--- src/rtl/mem_map_pkg.sv ---
// Shared address-map, access-size and read-source definitions for the core's
// data-side memory responder and the controller that drives it.
package mem_map_pkg;

   localparam logic [3:0] REG_DMEM = 4'b0001;
   localparam logic [3:0] REG_IMEM = 4'b0010;
   localparam logic [3:0] REG_BOTH = 4'b0011;
   localparam logic [3:0] REG_BIOS = 4'b0100;
   localparam logic [3:0] REG_MMIO = 4'b1000;

   localparam logic [1:0] SIZE_SB = 2'd0;
   localparam logic [1:0] SIZE_SH = 2'd1;
   localparam logic [1:0] SIZE_SW = 2'd2;
   localparam logic [1:0] SIZE_LD = 2'd3;

   localparam logic [31:0] MMIO_STATUS = 32'h8000_0000;
   localparam logic [31:0] MMIO_RX     = 32'h8000_0004;
   localparam logic [31:0] MMIO_TX     = 32'h8000_0008;
   localparam logic [31:0] MMIO_CYCLE  = 32'h8000_0010;
   localparam logic [31:0] MMIO_INST   = 32'h8000_0014;
   localparam logic [31:0] MMIO_CLR    = 32'h8000_0018;

   typedef enum logic [1:0] {
      RD_ZERO = 2'd0,
      RD_DMEM = 2'd1,
      RD_BIOS = 2'd2,
      RD_MMIO = 2'd3
   } rd_src_e;

   // IMEM is write-only, so the DMEM+IMEM alias reads back from DMEM.
   function automatic rd_src_e region_rd_src(input logic [3:0] region);
      case (region)
         REG_DMEM, REG_BOTH: return RD_DMEM;
         REG_BIOS:           return RD_BIOS;
         REG_MMIO:           return RD_MMIO;
         default:            return RD_ZERO;
      endcase
   endfunction

endpackage

--- src/rtl/store_mask_gen.sv ---
// Byte write-enable and lane-replicated store data for SB/SH/SW accesses.
// Misaligned halfword/word stores produce an all-zero mask.
module store_mask_gen
   import mem_map_pkg::*;
(
   input  logic [1:0]  size_sel,
   input  logic [1:0]  byte_off,
   input  logic [31:0] wdata,
   output logic [3:0]  we,
   output logic [31:0] din
);

   always_comb begin
      we  = 4'b0000;
      din = wdata;
      case (size_sel)
         SIZE_SB: begin
            we  = 4'b0001 << byte_off;
            din = {4{wdata[7:0]}};
         end
         SIZE_SH: begin
            we  = byte_off[0] ? 4'b0000 : (byte_off[1] ? 4'b1100 : 4'b0011);
            din = {2{wdata[15:0]}};
         end
         SIZE_SW: begin
            we  = (byte_off == 2'b00) ? 4'b1111 : 4'b0000;
            din = wdata;
         end
         default: begin
            we  = 4'b0000;
            din = wdata;
         end
      endcase
   end

endmodule

--- src/rtl/mem_access_responder.sv ---
// Data-side memory responder: region decode, store masks, registered read-source
// select for MEM/WB, and the MMIO block (UART handshakes and event counters).
module mem_access_responder
   import mem_map_pkg::*;
#(
   parameter int DMEM_AW = 14,
   parameter int IMEM_AW = 14,
   parameter int BIOS_AW = 12
) (
   input  logic               clk,
   input  logic               rst,
   input  logic               mem_en,
   input  logic [1:0]         size_sel,
   input  logic [31:0]        addr,
   input  logic [31:0]        wdata,
   input  logic               inst_retire,
   output logic [DMEM_AW-1:0] dmem_addr,
   output logic [3:0]         dmem_we,
   output logic [31:0]        dmem_din,
   input  logic [31:0]        dmem_dout,
   output logic [IMEM_AW-1:0] imem_addr,
   output logic [3:0]         imem_we,
   output logic [BIOS_AW-1:0] bios_addr,
   input  logic [31:0]        bios_dout,
   output logic [7:0]         tx_data,
   output logic               tx_valid,
   input  logic               tx_ready,
   input  logic [7:0]         rx_data,
   input  logic               rx_valid,
   output logic               rx_ready,
   output logic [31:0]        rdata
);

   logic [3:0]  region;
   logic        is_load;
   logic        is_store;
   logic [3:0]  mask;
   logic        wr_ok;
   logic        tx_wr;
   logic        cnt_clr;
   logic [31:0] cycle_cnt;
   logic [31:0] inst_cnt;
   logic [31:0] mmio_rd;
   rd_src_e     rd_src_nxt;
   rd_src_e     rd_src_p1;
   logic [31:0] mmio_q_p1;

   assign region   = addr[31:28];
   assign is_load  = mem_en & (size_sel == SIZE_LD) & ~rst;
   assign is_store = mem_en & (size_sel != SIZE_LD) & ~rst;

   store_mask_gen u_store_mask_gen (
      .size_sel (size_sel),
      .byte_off (addr[1:0]),
      .wdata    (wdata),
      .we       (mask),
      .din      (dmem_din)
   );

   // A zero mask marks a misaligned store: it must not touch memory or MMIO state.
   assign wr_ok   = is_store & (|mask);
   assign dmem_we = (wr_ok && (region == REG_DMEM || region == REG_BOTH)) ? mask : 4'b0000;
   assign imem_we = (wr_ok && (region == REG_IMEM || region == REG_BOTH)) ? mask : 4'b0000;

   assign dmem_addr = addr[DMEM_AW+1:2];
   assign imem_addr = addr[IMEM_AW+1:2];
   assign bios_addr = addr[BIOS_AW+1:2];

   assign tx_wr    = wr_ok & (addr == MMIO_TX) & ~tx_valid;
   assign cnt_clr  = wr_ok & (addr == MMIO_CLR);
   assign rx_ready = is_load & (addr == MMIO_RX) & rx_valid;

   always_comb begin
      mmio_rd    = 32'h0;
      rd_src_nxt = RD_ZERO;
      if (is_load) begin
         rd_src_nxt = region_rd_src(region);
         case (addr)
            MMIO_STATUS: mmio_rd = {30'b0, rx_valid, ~tx_valid};
            MMIO_RX:     mmio_rd = rx_valid ? {24'b0, rx_data} : 32'h0;
            MMIO_CYCLE:  mmio_rd = cycle_cnt;
            MMIO_INST:   mmio_rd = inst_cnt;
            default:     mmio_rd = 32'h0;
         endcase
      end
   end

   // EX -> MEM/WB boundary: read source and MMIO read value
   always_ff @(posedge clk) begin
      if (rst) begin
         rd_src_p1 <= RD_ZERO;
         mmio_q_p1 <= 32'h0;
      end else begin
         rd_src_p1 <= rd_src_nxt;
         mmio_q_p1 <= mmio_rd;
      end
   end

   always_comb begin
      case (rd_src_p1)
         RD_DMEM: rdata = dmem_dout;
         RD_BIOS: rdata = bios_dout;
         RD_MMIO: rdata = mmio_q_p1;
         default: rdata = 32'h0;
      endcase
   end

   // Handshake takes priority; a write arriving while a byte is pending is dropped.
   always_ff @(posedge clk) begin
      if (rst) begin
         tx_valid <= 1'b0;
         tx_data  <= 8'h00;
      end else if (tx_valid && tx_ready) begin
         tx_valid <= 1'b0;
      end else if (tx_wr) begin
         tx_valid <= 1'b1;
         tx_data  <= wdata[7:0];
      end
   end

   always_ff @(posedge clk) begin
      if (rst || cnt_clr) begin
         cycle_cnt <= 32'h0;
         inst_cnt  <= 32'h0;
      end else begin
         cycle_cnt <= cycle_cnt + 32'd1;
         inst_cnt  <= inst_cnt + {31'b0, inst_retire};
      end
   end

endmodule
--- config.mk ---
export PLATFORM = asap7
export DESIGN_NAME = mem_access_responder
export DESIGN_NICKNAME = d
export VERILOG_FILES = /design/src/rtl/mem_map_pkg.sv /design/src/rtl/store_mask_gen.sv /design/src/rtl/mem_access_responder.sv
export SDC_FILE = /design/constraint.sdc
export NUM_CORES = 1
export LEC_CHECK = 0
export ABC_AREA = 1
export BUFFER_PORTS_ARGS = -buffer_cell BUFx2_ASAP7_75t_R
export CORE_MARGIN = 1
export CORE_UTILIZATION = 50
export CORNER = BC
export DETAILED_ROUTE_END_ITERATION = 8
export GPL_TIMING_DRIVEN = 0
export PLACE_DENSITY = 0.79
export SYNTH_ARGS = -nofsm -noshare
export SYNTH_HDL_FRONTEND = slang
export SYNTH_SLANG_ARGS = --single-unit
--- constraint.sdc ---
# times in ps, capacitances in fF
create_clock -name clk -period 289 [get_ports clk]
set_clock_uncertainty 10 [all_clocks]
set_input_delay 57.8 -clock clk [delete_from_list [all_inputs] [get_ports clk]]
set_output_delay 57.8 -clock clk [all_outputs]
set_load 2 [all_outputs]
* After elaboration in Yosys (flattened, before gate mapping)
Cells that the tools add are included.
W data, S select, Z words.
** Storage, ports and cells
- Input port bits :: 144
- Word-level logic and storage cells :: 65
- Register bits after elaboration :: 107
** Cells by class
- Equal/unequal tests :: 18
- Reduce and logical (&&, ||, !) cells :: 13
- Muxes and demuxes :: 11
- Add/sub/neg operators :: 2
- Bitwise gates (word level) :: 14
- Shift-type cells :: 1
** Operators by type and width (count)
- $eq A32 B32 Y1 const B :: 6
- $pmux W32 S4 :: 1
- $pmux W32 S3 :: 1
- $pmux W32 S2 :: 1
- $add A32 B1 Y32 :: 1
- $add A32 B1 Y32 const B :: 1
- $mux W4 :: 5
- $pmux W4 S3 :: 1
- $and A1 B1 Y1 :: 10
- $eq A2 B2 Y1 const B :: 4
- $eq A4 B2 Y1 const B :: 2
- $mux W8 :: 1
- $pmux W2 S3 :: 1
- $reduce_or A2 Y1 :: 3
- $eq A2 B1 Y1 const B :: 2
- $eq A4 B1 Y1 const B :: 1
- $eq A4 B3 Y1 const B :: 1
- $eq A4 B4 Y1 const B :: 1
- $logic_not A2 Y1 :: 2
- $not A1 Y1 :: 4
- $reduce_or A4 Y1 :: 1
- $shl A1 B2 Y4 const A :: 1
- $logic_and A1 B1 Y1 :: 3
- $logic_or A1 B1 Y1 :: 3
- other kinds (2) :: 2

* Logic depth before layout (Yosys ltp)
Gate-level depths: netlist (run 1).
- Word-level depth :: 8
- Depth in mapped cells :: 11
- Gate-level depth less buffers :: 10

* Cells and area by module
From an unflattened synthesis (run 1), not the netlist that was laid out.
** Second synthesis, totals
- Cell total of the unflattened synthesis :: 959
- Area total of the unflattened synthesis :: 108.723 um^2
** Modules (own cells, without submodules)
- mem_access_responder :: instances 1, area an instance 99.698 um^2, seq. area each 31.201 um^2, cells an instance 864
- store_mask_gen :: instances 1, area an instance 9.025 um^2, seq. area each 0.000 um^2, cells an instance 95

* Worst setup path after synthesis (run 1)
Ideal clock, no wire load.
- Path kind :: input -> output
- Start point :: input size_sel[0]
- End point :: output dmem_we[0]
- Data arrival time :: 201.6 ps
- Stages :: 8
- Data required time :: 221.2 ps
- Slack :: 19.6 ps
- Cells stage by stage :: INVx1 NOR2x2 AND3x1 NOR3x1 AOI21x1 BUFx3 NAND2x1 NOR2x1
** On the way
- Word-level cells in the longest chain between the ends :: 6
- Elaborated cells between the ends (all ways) :: 11
** Ends and longest elaborated chain
- start: declaration :: RTL line mem_access_responder.sv:13 : input logic [1:0] size_sel,
- $eq A2 B2 Y1, or another cell as far along :: RTL line store_mask_gen.sv:16 : case (size_sel)
- $pmux W4 S3 / $and A1 B1 Y1 (equally long branches) :: RTL line store_mask_gen.sv:16, mem_access_responder.sv:50
- $reduce_or A4 Y1 / $and A1 B1 Y1 (equally long branches) :: RTL line mem_access_responder.sv:61, mem_access_responder.sv:50
- $and A1 B1 Y1 :: RTL line mem_access_responder.sv:61 : assign wr_ok = is_store & (|mask);
- $logic_and A1 B1 Y1 :: RTL line mem_access_responder.sv:62 : assign dmem_we = (wr_ok && (region == REG_DMEM || region == REG_BOTH)) ? mask : 4'b0000;
- $mux W4 * :: RTL line mem_access_responder.sv:62
- end: declaration :: RTL line mem_access_responder.sv:18 : output logic [3:0] dmem_we,
Mark *: on every way between the ends. The rest lies on a longest branch, timed or not.

* Worst setup path in the final report (run 1)
- Start point :: input size_sel[0]
- End point :: output dmem_we[2]
The elaborated chain is that of the path after synthesis.

==> results.toml, run 1 <==
[cts]
tritoncts = "done"
clk_root_buffer_cell = "BUFx4_ASAP7_75t_R"
cts.path.max_buffers = 2
number_of_h_tree_branching_levels = 3
numCtsBuffers = 9
numClockSinks = 107
path_clk_slew_ps = 23
worst_skew_pair.late_latency_ps = 51

[cells_and_area]
layout.cells.non_filler = 1288
synthToLayoutAreaGrowth_pct = 23.9
layout.nets = 1319
drive_above_1_share = 0.443
fillCellCount = 1165
multi_input_comb_area_um2 = 65.4
antenna_cells_inserted = 0
sequential_standard_cell_area_um2 = 31.2

[drt]
drt-pass1-iter-count = 4
avgViaCountPerCell = 6.44
drc = 0
dr.first_iter.drc_count = 100
num_vias = 8291
wirelength_um = 2420
wire_per_inst_um = 1.88
antenna_violating_nets_post_route = 0

[timing]
slew_headroom = 0.823
setup_viol = 0
final_max_slew_viol_count = 0
finalHoldViolCount = 0
max_freq_mhz = 3540
fin_ws_ps = 6.72
worst_margin_pin_slew_ps = 56.7
period_needed_ps = 282
unrepaired_setup_endpoints_after_global_routing = "no"
timing.final.crit_share = 0.977

[min_path]
worstHoldPathCells = 3
holdCritPathClass = "in -> reg"

[critical_path]
cpMostUsedCell = "BUFx2_ASAP7_75t_R"
critical_path_required_ps = 221
cp.depth = 10
critical_path.max_fanout = 9
critical_path.cell_chain = "BUFx2 > INVx1 > NOR2x2 > AND3x1 > NOR3x1 > AOI21x1 > BUFx6f > NAND2x2 > NOR2x1 > BUFx2"
worstPathArrival_ps = 214
cp_slowest_stage_delay_ps = 24
end_kind = "primary output"
critical_path.slowest_cell = "AND3x1_ASAP7_75t_R"
critPathLaunchType = "input pin"
cell_type_group_with_the_largest_total_delay_on_the_critical_path = "simple AND/OR/NAND/NOR gates"
crit_type = "in -> out"
path_buf_inv = 4
reg2reg_depth = 8

[yosys]
dominant_cell_by_count_in_the_synthesized_netlist = "INVx1_ASAP7_75t_R"
synth_ff_type = "DFFHQNx1_ASAP7_75t_R"
async_reset_ff_frac = 0
ys_seq_area_frac = 0.285
synthTopCellsByArea = "DFFHQNx1_ASAP7_75t_R, NOR2x1_ASAP7_75t_R, XOR2x2_ASAP7_75t_R, INVx1_ASAP7_75t_R, NAND2x1_ASAP7_75t_R"
post_synth.cell_area_avg_um2 = 0.122
synth_cell_types = 35
ys_warn_count = 1
mappedNetlistNets = 1041
synth_top_area_frac = 0.285
synth_area_leader_cell = "DFFHQNx1_ASAP7_75t_R"
syn-cell-area_um2 = 109
yosys-top-cells-count = "INVx1_ASAP7_75t_R, DFFHQNx1_ASAP7_75t_R, NOR2x1_ASAP7_75t_R"
synthCells = 897
synth-seq-cells = 107

[global_routing]
grt_max_degree = 19
grt.overflow.total = 0
gr-usage-all-layers = 0.103
global_route_wire_length_before_repair_um = 3800
grt_pass1_vias = 8002

[place]
dpl.hpwl_um = 2090
post-place-ws_ps = -28.1
gp_routability_congestion = 0.579
placed_cells = 1270
io_buffers = 265

[floorplan]
floorplan.die_area_um2 = 282
number_of_placement_rows = 54
core_um2 = 215
die-width_um = 16.8
die_h_um = 16.8
initial_core_util = 0.509
pin_count = 266

[run]
cap_violations = 0

[power]
power.static_leakage_uw = 0.0853
total_power_uw = 1230
vdd_ir_drop_max_mv = 3.81
power_density_mw_per_mm2 = 9100

[run_status]
run_status = "finished, final reports clean"
-- path summary, 6_finish.rpt --
check	start	end	slack [ps]
max	size_sel[0]	dmem_we[2]	7
min	rx_data[2]	mmio_q_p1[2]$_SDFF_PP0_	11
max reg2reg	cycle_cnt[0]$_SDFF_PP0_	cycle_cnt[16]$_SDFF_PP0_	52
min reg2reg	tx_valid$_SDFFE_PP0P_	tx_valid$_SDFFE_PP0P_	27
-- per-layer routing --
layer	wire (um)	GRT usage	up-vias
M7	0	0	-
M6	3	0.00334	0
M5	159	0.0455	2
M4	291	0.0299	181
M3	1110	0.199	528
M2	858	0.229	4191
M1	-	-	3389
-- logic make-up after synthesis --
logic type | share of synthesized area
and+or+nand+nor | 0.348
buffers and inverters | 0.117
AOI/OAI and AO/OA | 0.190
DFF | 0.285
xor gates and xnor gates | 0.0587
-- worst min-delay path, delay by kind of cell --
| kind | cells | cell delay (ps) |
|---|---|---|
| simple gates | 1 | 9 |
| buf+inv | 1 | 11 |
| compound gates | 1 | 7 |
-- area by class of cell --
type | count | share of cell area
multi-input cells | 568 | 0.483
flip-flops and latches | 107 | 0.230
repair buffers | 267 | 0.144
plain buffers | 77 | 0.0476
inverters | 145 | 0.0476
well taps | 108 | 0.0233
clock buffers | 14 | 0.0214
clock inverters | 2 | 0.00312
-- cell usage in the layout (no fill, tap or decap), types with 2 or more instances in the layout --
cell                  synthesis  routed
AO21x1_ASAP7_75t_R           54      54
OA21x2_ASAP7_75t_R            8       8
XOR2x2_ASAP7_75t_R           39      39
OR4x1_ASAP7_75t_R             4       4
AND2x4_ASAP7_75t_R           32      32
AND2x2_ASAP7_75t_R           40      40
AND3x1_ASAP7_75t_R           34      34
NAND3x2_ASAP7_75t_R           4       4
INVx2_ASAP7_75t_R             5       5
AO221x1_ASAP7_75t_R           8       8
BUFx4_ASAP7_75t_R             0       9
AOI21x1_ASAP7_75t_R          34      34
NAND2x1_ASAP7_75t_R          60      58
INVx1_ASAP7_75t_R           139     139
NOR3x2_ASAP7_75t_R            2       2
OAI21x1_ASAP7_75t_R          11      11
AND4x1_ASAP7_75t_R           10      10
BUFx24_ASAP7_75t_R            0       4
AOI22x1_ASAP7_75t_R          30      30
NOR2x1_ASAP7_75t_R           98      98
NOR3x1_ASAP7_75t_R           14      14
BUFx3_ASAP7_75t_R             2       3
BUFx2_ASAP7_75t_R            66     331
BUFx6f_ASAP7_75t_R            7       8
NOR2x2_ASAP7_75t_R           23      23
AO22x1_ASAP7_75t_R           32      32
NAND3x1_ASAP7_75t_R          21      21
NAND2x2_ASAP7_75t_R           5       7
DFFHQNx1_ASAP7_75t_R        107     107
-- state kept, by name (all words and copies together) (netlist names) --
name	cells
tx_valid	1
mmio_q_p1	32
inst_cnt	32
cycle_cnt	32
tx_data	8
rd_src_p1	2
-- where the power goes --
| part | switching [uW] | internal [uW] |
|---|---|---|
| registers | 3.04 | 557 |
| logic | 85.5 | 98.6 |
| clock network | 201 | 288 |
-- metrics by stage --
stage          setup TNS, ps  cell area, um^2  utilization  hold slack [ps]
3_5_place_dp            -216              132        0.613             26.6
5_1_grt                    0              135        0.630             9.39
6_report                   0              135        0.630             10.8
3_3_place_gp            -194              132        0.613             25.8
2_1_floorplan              0              109            -             25.1
4_1_cts                    0              135        0.630             10.1
-- timing repair --
action,in CTS,in global routing
setup buffers,2,0
setup endpoints to repair,8,0
resized for setup,5,0
hold buffers,0,0
(Power assumes the default switching activity.)
==> inputs of run 2 (changes only) <==
--- a/config.mk
+++ b/config.mk
@@ -8,11 +8,12 @@
 export ABC_AREA = 1
 export BUFFER_PORTS_ARGS = -buffer_cell BUFx2_ASAP7_75t_R
 export CORE_MARGIN = 1
-export CORE_UTILIZATION = 50
+export CORE_UTILIZATION = 45
 export CORNER = BC
 export DETAILED_ROUTE_END_ITERATION = 8
 export GPL_TIMING_DRIVEN = 0
-export PLACE_DENSITY = 0.79
+export PLACE_DENSITY = 0.72
+export RECOVER_POWER = 25
 export SYNTH_ARGS = -nofsm -noshare
 export SYNTH_HDL_FRONTEND = slang
 export SYNTH_SLANG_ARGS = --single-unit
==> results.toml, run 2 (synthesis results as in run 1) <==
[timing]
unrepaired_setup_endpoints_after_global_routing = "no"
period_needed_ps = 274
slew_headroom = 0.824
setup_viol = 0
final_max_slew_viol_count = 0
finalHoldViolCount = 0
totalNegativeSetupSlack_ps = 0
worst_margin_pin_slew_ps = 56.3
timing.final.crit_share = 0.949
max_freq_mhz = 3640

[drt]
drt-pass1-iter-count = 4
avgViaCountPerCell = 6.32
drc = 0
antenna_violating_nets_post_route = 0
num_vias = 8189
wirelength_um = 2440
dr.first_iter.drc_count = 204
wire_per_inst_um = 1.88

[power]
switching_fraction_of_total_power = 0.258
power_density_mw_per_mm2 = 7810
vdd_ir_drop_max_mv = 3.33
power.clock.fraction = 0.289
internal_power_uw = 778
power.static_leakage_uw = 0.0839
p_seq_frac = 0.534
switching_power_uw = 270
comb_power_share = 0.177

[global_routing]
gr-usage-all-layers = 0.0945
grt_pass1_vias = 7902
global_route_wire_length_before_repair_um = 3760
grt.overflow.total = 0
grt_max_degree = 17

[critical_path]
end_kind = "primary output"
r2r-end = "cycle_cnt[16]$_SDFF_PP0_"
crit_type = "in -> out"
r2r_slack_ps = 52
worstPathArrival_ps = 207
critical_path_required_ps = 221
critical_path.cell_chain = "BUFx2 > BUFx4f > AND3x1 > NOR3x1 > AOI21x1 > BUFx6f > NAND2x2 > NOR2x1 > BUFx2"
cell_type_group_with_the_largest_total_delay_on_the_critical_path = "buffers and inverters"
critPathLaunchType = "input pin"
critical_path.startpoint = "size_sel[1]"
regToRegStartpoint = "cycle_cnt[0]$_SDFF_PP0_"
critical_path.max_fanout = 10
critical_path.slowest_cell = "AND3x1_ASAP7_75t_R"
cp_slowest_stage_delay_ps = 25
path_buf_inv = 4
reg2reg_depth = 8
cpMostUsedCell = "BUFx2_ASAP7_75t_R"

[floorplan]
die_h_um = 17.6
core_um2 = 239
floorplan.die_area_um2 = 309
initial_core_util = 0.457
pin_count = 266
number_of_placement_rows = 57
die-width_um = 17.6

[cts]
tritoncts = "done"
numClockSinks = 107
worst_skew_pair.late_latency_ps = 49
numCtsBuffers = 9
path_clk_slew_ps = 22
clk_root_buffer_cell = "BUFx4_ASAP7_75t_R"
cts.path.max_buffers = 2
number_of_h_tree_branching_levels = 3

[cells_and_area]
synthToLayoutAreaGrowth_pct = 22.7
design_area_um2 = 134
antenna_cells_inserted = 0
top_flop_regs = "cycle_cnt: 32 flops, inst_cnt: 32 flops, mmio_q_p1: 32 flops"
layout.nets = 1321
layout.cells.most_common_list = "BUFx2_ASAP7_75t_R, INVx1_ASAP7_75t_R, DFFHQNx1_ASAP7_75t_R"
layout.cells.most_common = "BUFx2_ASAP7_75t_R"
drive_above_1_share = 0.445

[place]
dpl.hpwl_um = 2120
gp_routability_congestion = 0.590
postPlaceCellArea_um2 = 132
io_buffers = 265

[min_path]
holdPathEnd = "mmio_q_p1[7]$_SDFF_PP0_"
holdCritPathClass = "in -> reg"
worstHoldPathCells = 3
min-delay-start = "rx_data[7]"

[run_status]
run_status = "finished, final reports clean"

[run]
cap_violations = 0
-- run 2: what timing repair did --
action,in CTS,in global routing
gates resized for setup,3,4
pin swaps,1,1
hold buffers,0,0
setup buffers,1,3
setup endpoints to repair,8,8
-- run 2: worst reg2reg max path, stage by stage (launching register included) --
cell and delay [ps]:
DFFHQNx1_ASAP7_75t_R 53, NOR2x1_ASAP7_75t_R 25, NAND2x2_ASAP7_75t_R 21, NOR2x2_ASAP7_75t_R 19, NAND2x1_ASAP7_75t_R 24, NOR2x1_ASAP7_75t_R 20, NAND2x1_ASAP7_75t_R 17, XOR2x2_ASAP7_75t_R 27
AND2x4_ASAP7_75t_R 13
-- run 2: metrics by stage --
stage / utilization / setup slack [ps] / hold slack, ps / cells / power (uW)
floorplan: - / 19.6 / 25.1 / 897 / 677
global placement: 0.551 / -26.8 / 26.0 / 1276 / 765
detailed placement: 0.551 / -26.3 / 26.4 / 1276 / 766
CTS: 0.559 / -5.95 / 10.7 / 1292 / 1050
global route: 0.560 / 5.84 / 9.57 / 1295 / 1080
finish: 0.560 / 14.6 / 11.8 / 1295 / 1050
-- run 2: worst max-delay path by stage --
stage                  to  slack [ps]  cells past startpoint
6_report       dmem_we[0]          15                      9
5_1_grt         rdata[11]           6                      6
4_1_cts        dmem_we[0]          -6                      9
3_5_place_dp   imem_we[3]         -26                      9
3_3_place_gp   imem_we[1]         -27                      9
2_1_floorplan  dmem_we[0]          20                      8
-- run 2: cell type report --
type                       count  area, um^2
timing repair buffer         269        19.7
buffer                        77        6.47
multi-input combinational    568        65.4
clock inverter                 3       0.248
clock buffer                  12        1.39
fill                        1322         105
inverter                     145        6.46
tap                          114        3.32
sequential                   107        31.2
-- run 2: per-layer routing --
| layer | wire length [um] | track usage |
|---|---|---|
| M2 | 872 | 0.204 |
| M5 | 162 | 0.0421 |
| M3 | 1120 | 0.185 |
| M7 | 0 | 0 |
| M4 | 290 | 0.0327 |
| M6 | 0 | 0 |
-- run 2: power by group through the flow --
stage               clock network [uW]  logic, uW  registers (uW)
CTS                                309        184             560
finish                             303        185             560
detailed placement                   0        183             583
global placement                     0        182             583
global route                       326        192             560
floorplan                            0       94.6             583
==> inputs of run 3 (changes only) <==
--- a/config.mk
+++ b/config.mk
@@ -7,13 +7,13 @@
 export LEC_CHECK = 0
 export ABC_AREA = 1
 export BUFFER_PORTS_ARGS = -buffer_cell BUFx2_ASAP7_75t_R
-export CORE_MARGIN = 1
 export CORE_UTILIZATION = 45
 export CORNER = BC
 export DETAILED_ROUTE_END_ITERATION = 8
 export GPL_TIMING_DRIVEN = 0
 export PLACE_DENSITY = 0.72
 export RECOVER_POWER = 25
+export REMOVE_ABC_BUFFERS = 1
 export SYNTH_ARGS = -nofsm -noshare
 export SYNTH_HDL_FRONTEND = slang
 export SYNTH_SLANG_ARGS = --single-unit
==> results.toml, run 3 (synthesis results as in run 1) <==
[cts]
tritoncts = "done"
cts.path.max_buffers = 2
worst_skew_pair.late_latency_ps = 50
number_of_h_tree_branching_levels = 3
hold_buffers = 0
clk_root_buffer_cell = "BUFx4_ASAP7_75t_R"
numClockSinks = 107
path_clk_slew_ps = 22
numCtsBuffers = 9

[floorplan]
number_of_placement_rows = 57
die_h_um = 17.6
pin_count = 266
die-width_um = 17.6
core_um2 = 239
initial_core_util = 0.457
floorplan.die_area_um2 = 309

[drt]
wire_per_inst_um = 1.85
wirelength_um = 2270
drt-pass1-iter-count = 4
dr.first_iter.drc_count = 134
drc = 0
num_vias = 7902
avgViaCountPerCell = 6.43
antenna_violating_nets_post_route = 0

[min_path]
holdCritPathClass = "in -> reg"
worstHoldPathCells = 3

[power]
vdd_ir_drop_max_mv = 2.40
power_density_mw_per_mm2 = 8350
internal_power_uw = 823
p_seq_frac = 0.513
power.clock.fraction = 0.333
power.static_leakage_uw = 0.0826
switching_fraction_of_total_power = 0.246
switching_power_uw = 268
comb_power_share = 0.154

[global_routing]
grt_pass1_vias = 7403
gr-usage-all-layers = 0.0864
grt.overflow.total = 0
grt_max_degree = 33
global_route_wire_length_before_repair_um = 3480

[cells_and_area]
drive_above_1_share = 0.419
synthToLayoutAreaGrowth_pct = 19.5
top_flop_regs = "cycle_cnt: 32 flops, inst_cnt: 32 flops, mmio_q_p1: 32 flops"
layout.nets = 1254
antenna_cells_inserted = 0
layout.cells.most_common_list = "BUFx2_ASAP7_75t_R, INVx1_ASAP7_75t_R, DFFHQNx1_ASAP7_75t_R"
layout.cells.most_common = "BUFx2_ASAP7_75t_R"

[timing]
worst_margin_pin_slew_ps = 144
holdWs_ps = 11.5
timing.final.crit_share = 0.983
unrepaired_setup_endpoints_after_global_routing = "yes"
max_freq_mhz = 3520
period_needed_ps = 284
finalHoldViolCount = 0
final_max_slew_viol_count = 0
setup_viol = 0
slew_headroom = 0.549
totalNegativeSetupSlack_ps = 0

[critical_path]
critical_path.max_fanout = 22
critical_path_required_ps = 221
end_kind = "primary output"
critPathLaunchType = "input pin"
reg2reg_depth = 9
worstPathArrival_ps = 216
crit_type = "in -> out"

[place]
dpl.hpwl_um = 1860
io_buffers = 265
gp_routability_congestion = 0.559

[run]
cap_violations = 0

[run_status]
run_status = "finished, final reports clean"
## run 3: cell types whose count changed in the layout (fill, tap and decap cells not counted), moves of 3 or more
cell | before | now
NOR2x1_ASAP7_75t_R | 98 | 93
NOR2x2_ASAP7_75t_R | 23 | 30
BUFx4f_ASAP7_75t_R | 4 | 0
BUFx6f_ASAP7_75t_R | 8 | 0
BUFx12_ASAP7_75t_R | 1 | 4
BUFx3_ASAP7_75t_R | 4 | 7
BUFx2_ASAP7_75t_R | 331 | 266
## run 3: final timing paths
check	slack, ps	to	from
setup / recovery	5	imem_we[0]	size_sel[1]
hold / removal	11	mmio_q_p1[3]$_SDFF_PP0_	rx_data[3]
setup reg to reg	52	cycle_cnt[17]$_SDFF_PP0_	cycle_cnt[0]$_SDFF_PP0_
hold reg to reg	27	tx_valid$_SDFFE_PP0P_	tx_valid$_SDFFE_PP0P_
## run 3: power groups by stage
stage | logic, uW | registers (uW) | clock network (uW)
2_1_floorplan | 65.5 | 583 | 0
6_report | 168 | 560 | 363
3_3_place_gp | 162 | 583 | 0
5_1_grt | 174 | 560 | 384
4_1_cts | 167 | 560 | 369
3_5_place_dp | 165 | 583 | 0
## run 3: through the flow
step,worst slack [ps],utilization,total power [uW],cells,instance area [um^2]
floorplan,-136,-,648,820,103
global placement,-250,0.525,745,1199,126
detailed placement,-131,0.531,748,1205,127
CTS,0.192,0.542,1100,1223,130
global route,-1.47,0.546,1120,1229,131
finish,4.91,0.546,1090,1229,131
## run 3: final cells by class
type	instances	area (um^2)
clock buffer	14	1.97
fill	1253	109
timing repair buffer	277	21.4
inverter	145	6.47
tap	114	3.32
multi-input combinational	570	66.0
sequential	107	31.2
clock inverter	2	0.146
## run 3: per-layer routing
metal	GRT usage	wire, um	up-vias
M1	-	-	3260
M2	0.205	857	3962
M3	0.148	960	462
M4	0.0208	220	218
M5	0.0556	230	0
M6	0	0	0
M7	0	0	-
## run 3: repair_timing
| action | 4_1_cts | 5_1_grt |
|---|---|---|
| pin swaps | 2 | 2 |
| endpoints found under the setup margin | 97 | 76 |
| resized for setup | 6 | 9 |
| cloned | 0 | 2 |
| setup buffers | 2 | 4 |
## run 3: critical path, cell delays in order
cell and delay (ps):
BUFx3_ASAP7_75t_R 24, NOR2x2_ASAP7_75t_R 21, AND3x1_ASAP7_75t_R 25, NOR3x1_ASAP7_75t_R 17, AOI21x1_ASAP7_75t_R 24, NAND2x2_ASAP7_75t_R 15, NOR2x1_ASAP7_75t_R 9, BUFx2_ASAP7_75t_R 16
